### config.mk
export PLATFORM = ihp-sg13g2
export DESIGN_NAME = serial_adder_ctrl
export DESIGN_NICKNAME = d
export VERILOG_FILES = /design/src/rtl/serial_adder_ctrl.sv
export SDC_FILE = /design/constraint.sdc
export NUM_CORES = 1
export LEC_CHECK = 0
export ABC_AREA = 1
export BUFFER_PORTS_ARGS = -buffer_cell sg13g2_buf_2
export CAP_MARGIN = 0
export CELL_PAD_IN_SITES_DETAIL_PLACEMENT = 1
export CELL_PAD_IN_SITES_GLOBAL_PLACEMENT = 2
export CORE_ASPECT_RATIO = 1.1
export CORE_UTILIZATION = 37
export CTS_CLUSTER_SIZE = 6
export DETAILED_ROUTE_END_ITERATION = 10
export PLACE_DENSITY = 0.84
export SLEW_MARGIN = 15
export SYNTH_ARGS = -nofsm -noshare
export SYNTH_HDL_FRONTEND = slang
export SYNTH_HIERARCHICAL = 1
export SYNTH_SLANG_ARGS = --single-unit
### constraint.sdc
create_clock -name clk -period 1.6 [get_ports clk]
set_clock_uncertainty 0.1 [all_clocks]
set_input_delay 0.48 -clock clk [delete_from_list [all_inputs] [get_ports clk]]
set_output_delay 0.48 -clock clk [all_outputs]
set_load 0.005 [all_outputs]
### src/rtl/serial_adder_ctrl.sv
// serial_adder_ctrl: bit-serial WIDTH-bit adder sequencer built around a
// single openlane_full_adder cell. One operand bit per clock, LSB first,
// with the running carry held in a flop between cycles.
// Optional feature macro: SERIAL_ADDER_SUB_EN adds a 'sub' input that turns
// the operation into op_a - op_b (two's complement: ~op_b plus carry 1).

module openlane_full_adder (
  input  logic a,
  input  logic b,
  input  logic carry_in,
  output logic sum,
  output logic carry_out
);
  assign sum       = a ^ b ^ carry_in;
  assign carry_out = (a & b) | (carry_in & (a ^ b));
endmodule

module serial_adder_ctrl #(
  parameter int WIDTH = 8
) (
  input  logic             clk,
  input  logic             rst,
  input  logic             in_valid,
  output logic             in_ready,
  input  logic [WIDTH-1:0] op_a,
  input  logic [WIDTH-1:0] op_b,
  input  logic             carry_in,
`ifdef SERIAL_ADDER_SUB_EN
  input  logic             sub,
`endif
  output logic             out_valid,
  input  logic             out_ready,
  output logic [WIDTH-1:0] sum,
  output logic             carry_out,
  output logic             busy
);

  localparam int CW = $clog2(WIDTH);

  typedef enum logic [1:0] {
    IDLE = 2'd0,
    RUN  = 2'd1,
    DONE = 2'd2
  } state_t;

  state_t           state_q, state_d;
  logic [CW-1:0]    cnt_q, cnt_d;
  logic             cy_q, cy_d;
  logic [WIDTH-1:0] a_q, a_d;
  logic [WIDTH-1:0] b_q, b_d;
  logic [WIDTH-1:0] sh_q, sh_d;
  logic [WIDTH-1:0] sum_q, sum_d;
  logic             cout_q, cout_d;
  logic             fa_s, fa_c;

  // Operand B and initial carry as latched on accept; subtract inverts B and
  // forces the carry so the cell computes a + ~b + 1.
  logic [WIDTH-1:0] b_load;
  logic             cy_load;
`ifdef SERIAL_ADDER_SUB_EN
  assign b_load  = sub ? ~op_b : op_b;
  assign cy_load = sub ? 1'b1  : carry_in;
`else
  assign b_load  = op_b;
  assign cy_load = carry_in;
`endif

  openlane_full_adder u_fa (
    .a         (a_q[0]),
    .b         (b_q[0]),
    .carry_in  (cy_q),
    .sum       (fa_s),
    .carry_out (fa_c)
  );

  // Handshake/status outputs decode straight from state; in_ready is masked
  // by rst so nothing can be accepted while reset is held.
  assign in_ready  = (state_q == IDLE) && !rst;
  assign out_valid = (state_q == DONE);
  assign busy      = (state_q != IDLE);
  assign sum       = sum_q;
  assign carry_out = cout_q;

  // Next-state and datapath: load on accept, shift one bit per RUN cycle,
  // publish the result register only on the final bit so sum/carry_out keep
  // the previous result while a new operation is in flight.
  always_comb begin
    state_d = state_q;
    cnt_d   = cnt_q;
    cy_d    = cy_q;
    a_d     = a_q;
    b_d     = b_q;
    sh_d    = sh_q;
    sum_d   = sum_q;
    cout_d  = cout_q;
    case (state_q)
      IDLE: begin
        if (in_valid && in_ready) begin
          a_d     = op_a;
          b_d     = b_load;
          cy_d    = cy_load;
          cnt_d   = '0;
          state_d = RUN;
        end
      end
      RUN: begin
        cy_d  = fa_c;
        sh_d  = {fa_s, sh_q[WIDTH-1:1]};
        a_d   = a_q >> 1;
        b_d   = b_q >> 1;
        cnt_d = cnt_q + CW'(1);
        if (cnt_q == CW'(WIDTH - 1)) begin
          cnt_d   = '0;
          sum_d   = {fa_s, sh_q[WIDTH-1:1]};
          cout_d  = fa_c;
          state_d = DONE;
        end
      end
      DONE: begin
        if (out_ready) state_d = IDLE;
      end
      default: state_d = IDLE;
    endcase
  end

  // State and datapath registers; reset abandons any operation in progress.
  always_ff @(posedge clk or posedge rst) begin
    if (rst) begin
      state_q <= IDLE;
      cnt_q   <= '0;
      cy_q    <= 1'b0;
      a_q     <= '0;
      b_q     <= '0;
      sh_q    <= '0;
      sum_q   <= '0;
      cout_q  <= 1'b0;
    end else begin
      state_q <= state_d;
      cnt_q   <= cnt_d;
      cy_q    <= cy_d;
      a_q     <= a_d;
      b_q     <= b_d;
      sh_q    <= sh_d;
      sum_q   <= sum_d;
      cout_q  <= cout_d;
    end
  end

endmodule

==> results_dict.tcl, run 1 <==
set metrics [dict create \
    slew_headroom 0.916 \
    placed_area_um2 3870 \
    drt_wl_total_um 6490 \
    crit_path_max_fanout 4 \
    core.rowCount 27 \
    cts-root-buf "buf_4" \
    nWellTaps 0 \
    tritoncts "done" \
    die_area_um2 17900 \
    syn_nets 246 \
    htree_levels 3 \
    seqCellArea_um2 1860 \
    avgSynthCellArea_um2 16.1 \
    start_util 0.378 \
    syn_inst 225 \
    clock_path_buffers 2 \
    synth_area_um2 3610 \
    hp-class "flip-flop to flip-flop" \
    synth-seq-cells 38 \
    finalCritPeriodShare 0.907 \
    p_leak_nw 339 \
    ys_seq_area_frac 0.515 \
    pin_count 33 \
    clock_sinks 38 \
    grt_max_degree 9 \
    nFillCells 695 \
    power_density_nw_per_um2 907 \
    cp.required_ns 1.02 \
    final.min_clock_period_ns 1.45 \
    worstSetupPathType "flip-flop to primary output" \
    antenna_found_initial 0 \
    hold_violations 0 \
    status "completed" \
    place_congestion 0.491 \
    coreArea_um2 9550 \
    worst_skew_pair.late_latency_ns 0.23 \
    worst_ep_arrival_time_ns 0.87 \
    wl_per_cell_um 23.2 \
    drv_cap 0 \
    synth_warnings 4 \
    final.setup.tns_ns 0 \
    synth_cell_type_count 21 \
    postCtsSetupBuffers 0 \
    cts.repair.resized 0 \
    nets 301 \
    diodes 0 \
    first_pass_iters 4 \
    setup_viol 0 \
    hpwl_um 5160 \
    fmax_mhz 689 \
    drive_above_1_share 0.300 \
    r2r_cells 6 \
    place.port_buffers 32 \
    end_kind "primary output" \
    ir_drop_v 0.00989 \
    wl_metal4_um 35 \
    die_h_um 139 \
    maxSlewViolCount 0 \
    drv_fanout 0 \
    die_w_um 129 \
    wl_metal2_um 3640 \
    worst_slew_pin_slew_ns 0.211 \
    rsz0062_at_grt "no" \
    hold_depth 2 \
    cp-start-kind "flip-flop" \
    multi_input_area_um2 1480 \
    grt_pass1_vias 1687 \
    ant_nets 0 \
    cts_hold_buf 0 \
    grt_overflow 0 \
    cts_made_buffers 9 \
    grt_pass1_wl_um 10400 \
    drt-initial-drc-count 60 \
    grtUsageTotal 0.0539 \
    dr_wl_metal3_um 2810 \
    hold_ws_ns 0.187 \
    drcViolationCount 0 \
    stdcell_area_um2 4010 \
    vias_per_cell 5.31 \
    path_clk_slew_ns 0.04 \
    syn_to_final_growth_pct 10.9 \
    num_vias 1487 \
]
cells by family (layout without fill, tap and decap cells):
| family | count (synthesis) | in the layout | synth area share |
|---|---|---|---|
| mux | 5 | 5 | 0.0251 |
| flops | 38 | 38 | 0.515 |
| simple gates | 156 | 156 | 0.368 |
| xor+xnor | 1 | 1 | 0.00402 |
| buf+inv | 21 | 76 | 0.0763 |
| compound gates | 4 | 4 | 0.0116 |
through the flow:
stage	setup WS [ns]	util	power [mW]	std cells
2_1_floorplan	0.281	-	3.02	225
3_3_place_gp	0.216	0.405	3.22	269
3_5_place_dp	0.234	0.405	3.24	269
4_1_cts	0.108	0.420	3.68	280
5_1_grt	0.0293	0.420	3.90	280
6_report	0.149	0.420	3.63	280
sequential cells by signal, indices dropped and copies added (netlist names):
name	flops
a_q	8
b_q	8
sum	8
sh_q	7
cnt_q	3
state_q	2
carry_out	1
cy_q	1
synth_stat cells:
library cell | count | share of area
nand2_2 | 34 | 0.10
nor2_2 | 3 | 0.0090
buf_8 | 5 | 0.033
xnor2_1 | 1 | 0.0040
buf_2 | 3 | 0.0075
buf_1 | 1 | 0.0020
nand4_1 | 2 | 0.0060
inv_4 | 3 | 0.0090
nand2b_1 | 3 | 0.0075
a21oi_1 | 1 | 0.0025
inv_2 | 1 | 0.0020
or2_1 | 1 | 0.0025
mux2_1 | 5 | 0.025
nand2_1 | 84 | 0.17
nor2_1 | 3 | 0.0060
a21oi_2 | 1 | 0.0040
buf_16 | 1 | 0.013
nand3_1 | 26 | 0.065
dfrbpq_1 | 38 | 0.52
o21ai_1 | 2 | 0.0050
inv_1 | 7 | 0.011
metal layers:
metal | GRT usage | up-vias | part of all wire
Metal3 | 0.0860 | 4 | 0.43
Metal1 | - | 847 | -
Metal5 | 0 | - | 0
Metal4 | 0 | 0 | 0.0054
Metal2 | 0.134 | 636 | 0.56
layout by cell type (no fill, tap or decap):
cell       n
nor2_1     3
inv_2      1
inv_4      3
inv_1      9
nor2_2     3
or2_1      1
xnor2_1    1
buf_4      9
o21ai_1    2
nand2_2   34
nand3_1   26
nand4_1    2
dfrbpq_1  38
a21oi_1    1
buf_1     21
nand2_1   84
buf_2     33
nand2b_1   3
mux2_1     5
a21oi_2    1
final timing paths:
path,start,to,slack [ns]
worst max-delay path,state_q[1],in_ready,0.15
worst min-delay path,sum[5],sum[5],0.19
worst max register to register,state_q[0],sum[5],0.34
worst min register to register,sum[5],sum[5],0.19
max in group asynchronous,rst,a_q[2],0.53
min in group asynchronous,rst,sum[1],0.54
layout make-up:
class	count	share of cell area
Clock buffer	9	0.0326
Multi-Input combinational cell	166	0.368
Clock inverter	2	0.00272
Timing Repair Buffer	54	0.113
Inverter	11	0.0195
Sequential cell	38	0.464
where the power goes:
part	internal [mW]	switching [mW]
Combinational	0.496	0.675
Sequential	1.87	0.163
Clock	0.210	0.217
Total	2.58	1.05
critical path, cell delays in order (launching register included):
cell,delay (ns)
dfrbpq_1,0.22
nor2_2,0.13
inv_1,0.07
nor2_1,0.11
buf_2,0.11
(Power assumes the default switching activity.)
==> run 2, diff against run 1 <==
--- a/config.mk
+++ b/config.mk
@@ -15,6 +15,7 @@
 export CTS_CLUSTER_SIZE = 6
 export DETAILED_ROUTE_END_ITERATION = 10
 export PLACE_DENSITY = 0.84
+export SETUP_SLACK_MARGIN = 0.5
 export SLEW_MARGIN = 15
 export SYNTH_ARGS = -nofsm -noshare
 export SYNTH_HDL_FRONTEND = slang
==> results_dict.tcl, run 2 (synthesis gave the netlist of run 1 again) <==
set metrics [dict create \
    worst_ep_arrival_time_ns 1.38 \
    power_density_nw_per_um2 880 \
    cts_made_buffers 9 \
    drt_wl_total_um 6930 \
    die_h_um 139 \
    final_cells 315 \
    drive_above_1_share 0.368 \
    power_frac_clock 0.106 \
    pin_count 33 \
    cts-root-buf "buf_4" \
    nWellTaps 0 \
    mostFrequentLayoutCell "nand2_1" \
    seq_power_share 0.511 \
    p_leak_nw 312 \
    cp_cell_sequence "inv_4 > nor2_2 > buf_1 > buf_1 > buf_1 > buf_1 > buf_1 > buf_1 > buf_1 > buf_1 > buf_1 > buf_1 > nand2b_1 > nand2_1" \
    status "completed" \
    max_stage_delay_ns 0.22 \
    maxSlewViolCount 0 \
    hpwl_um 4930 \
    finalCritPeriodShare 0.852 \
    drt-initial-drc-count 83 \
    path_clk_slew_ns 0.04 \
    r2r_start "state_q[1]" \
    hold_depth 2 \
    core.rowCount 27 \
    clock_path_buffers 2 \
    end_kind "flip-flop" \
    crit_path_max_fanout 3 \
    cts_hold_buf 0 \
    cp.buffers_inverters 11 \
    htree_levels 3 \
    tritoncts "done" \
    hold_violations 0 \
    worst_skew_pair.late_latency_ns 0.23 \
    worstSetupPathType "flip-flop to flip-flop" \
    most-common-layout-cells "nand2_1 (78), nand2_2 (40), buf_2 (37), buf_1 (37), dfrbpq_1 (34)" \
    drv_fanout 0 \
    antenna_found_initial 0 \
    wl_per_cell_um 22.0 \
    grt_pass1_wl_um 10600 \
    drv_cap 0 \
    grt_max_degree 9 \
    cp_top_family "buffers and inverters" \
    startpoint "state_q[1]" \
    crit_top_cell "buf_1" \
    hp-class "flip-flop to flip-flop" \
    placed_area_um2 3900 \
    clock_sinks 38 \
    fmax_mhz 733 \
    grtUsageTotal 0.0544 \
    drcViolationCount 0 \
    use_metal4 0 \
    nets 336 \
    vias_per_cell 5.16 \
    p_switching_mw 1.14 \
    worst_slew_pin_slew_ns 0.211 \
    grt_overflow 0 \
    die_w_um 129 \
    ir_drop_v 0.00633 \
    num_vias 1624 \
    busiest_layer "Metal2" \
    coreArea_um2 9550 \
    die_area_um2 17900 \
    worst_path_max_delay_cell "dfrbpq_2" \
    final.setup.tns_ns 0 \
    cp.required_ns 1.61 \
    place_inst 268 \
    grt_util_metal2 0.139 \
    ant_nets 0 \
    slew_headroom 0.916 \
    power.internal_mw 2.85 \
    start_util 0.378 \
    power_switching_share 0.285 \
    grt_pass1_vias 1751 \
    syn_to_final_growth_pct 25.6 \
    rsz0062_at_grt "yes" \
    first_pass_iters 4 \
    place.port_buffers 32 \
    stdcell_area_um2 4540 \
    setup_viol 0 \
    combPwrFrac 0.383 \
    worstHoldStart "carry_out" \
    diodes 0 \
    place_congestion 0.482 \
    cp_num_cells 14 \
    r2r_cells 14 \
    cp-start-kind "flip-flop" \
    final.min_clock_period_ns 1.36 \
    grt_use_metal3 0.0839 \
]
==> run 2: changes by cell type in the layout (fill, tap and decap cells not counted), moves of 2 or more <==
cell / before / now
buf_2: 33 / 37
dfrbpq_1: 38 / 34
nor2_1: 3 / 1
nor2_2: 3 / 5
nand2_2: 34 / 40
inv_4: 3 / 1
buf_1: 21 / 37
buf_4: 9 / 14
dfrbpq_2: 0 / 4
nand2_1: 84 / 78
buf_8: 0 / 10
==> run 2: path summary, 6_finish.rpt <==
| check | endpoint | slack, ns |
|---|---|---|
| min reg2reg | carry_out | 0.19 |
| min in group asynchronous | b_q[2] | 0.35 |
| max reg2reg | state_q[1] | 0.24 |
| min | carry_out | 0.19 |
| max | state_q[1] | 0.24 |
| max in group asynchronous | sum[5] | 0.56 |
==> run 2: per-layer routing <==
metal	vias to the layer above	routed length (um)
Metal5	-	0
Metal4	0	28
Metal3	9	2800
Metal2	702	4100
Metal1	913	-
==> run 2: worst reg2reg max path, stage delays in order, from the launching register on <==
cell and delay, ns:
dfrbpq_2 0.22, inv_4 0.04, nor2_2 0.05, buf_1 0.07, buf_1 0.07, buf_1 0.08
buf_1 0.08, buf_1 0.08, buf_1 0.08, buf_1 0.09, buf_1 0.07, buf_1 0.06
buf_1 0.06, nand2b_1 0.06, nand2_1 0.04
==> run 2: power groups by stage <==
| stage | Sequential [mW] | Combinational, mW | Clock [mW] |
|---|---|---|---|
| CTS | 2.04 | 1.29 | 0.434 |
| global placement | 2.06 | 1.15 | 0 |
| detailed placement | 2.06 | 1.18 | 0 |
| finish | 2.04 | 1.53 | 0.423 |
| global route | 2.08 | 1.72 | 0.477 |
| floorplan | 2.01 | 1.03 | 0 |
==> run 2: through the flow <==
step	setup WS, ns	power [mW]	util	hold slack, ns
3_5_place_dp	0.247	3.25	0.408	0.177
3_3_place_gp	0.250	3.21	0.408	0.175
6_report	0.236	3.99	0.475	0.190
5_1_grt	0.142	4.27	0.475	0.210
2_1_floorplan	0.473	3.04	-	0.164
4_1_cts	0.325	3.76	0.444	0.190
==> run 2: what timing repair did <==
item	CTS	global route
resized for setup	15	34
setup buffers	19	17
pin swaps	4	4
endpoints found under the setup margin	41	47
hold endpoints to repair	0	0
==> run 2: area by class of cell <==
cell class              count  area (um^2)
clock buffers               9          131
clock inverters             2         10.9
fillers                   680         5020
inverters                  11          111
multi-input cells         166         1500
flip-flops and latches     38         1870
repair buffers             89          913
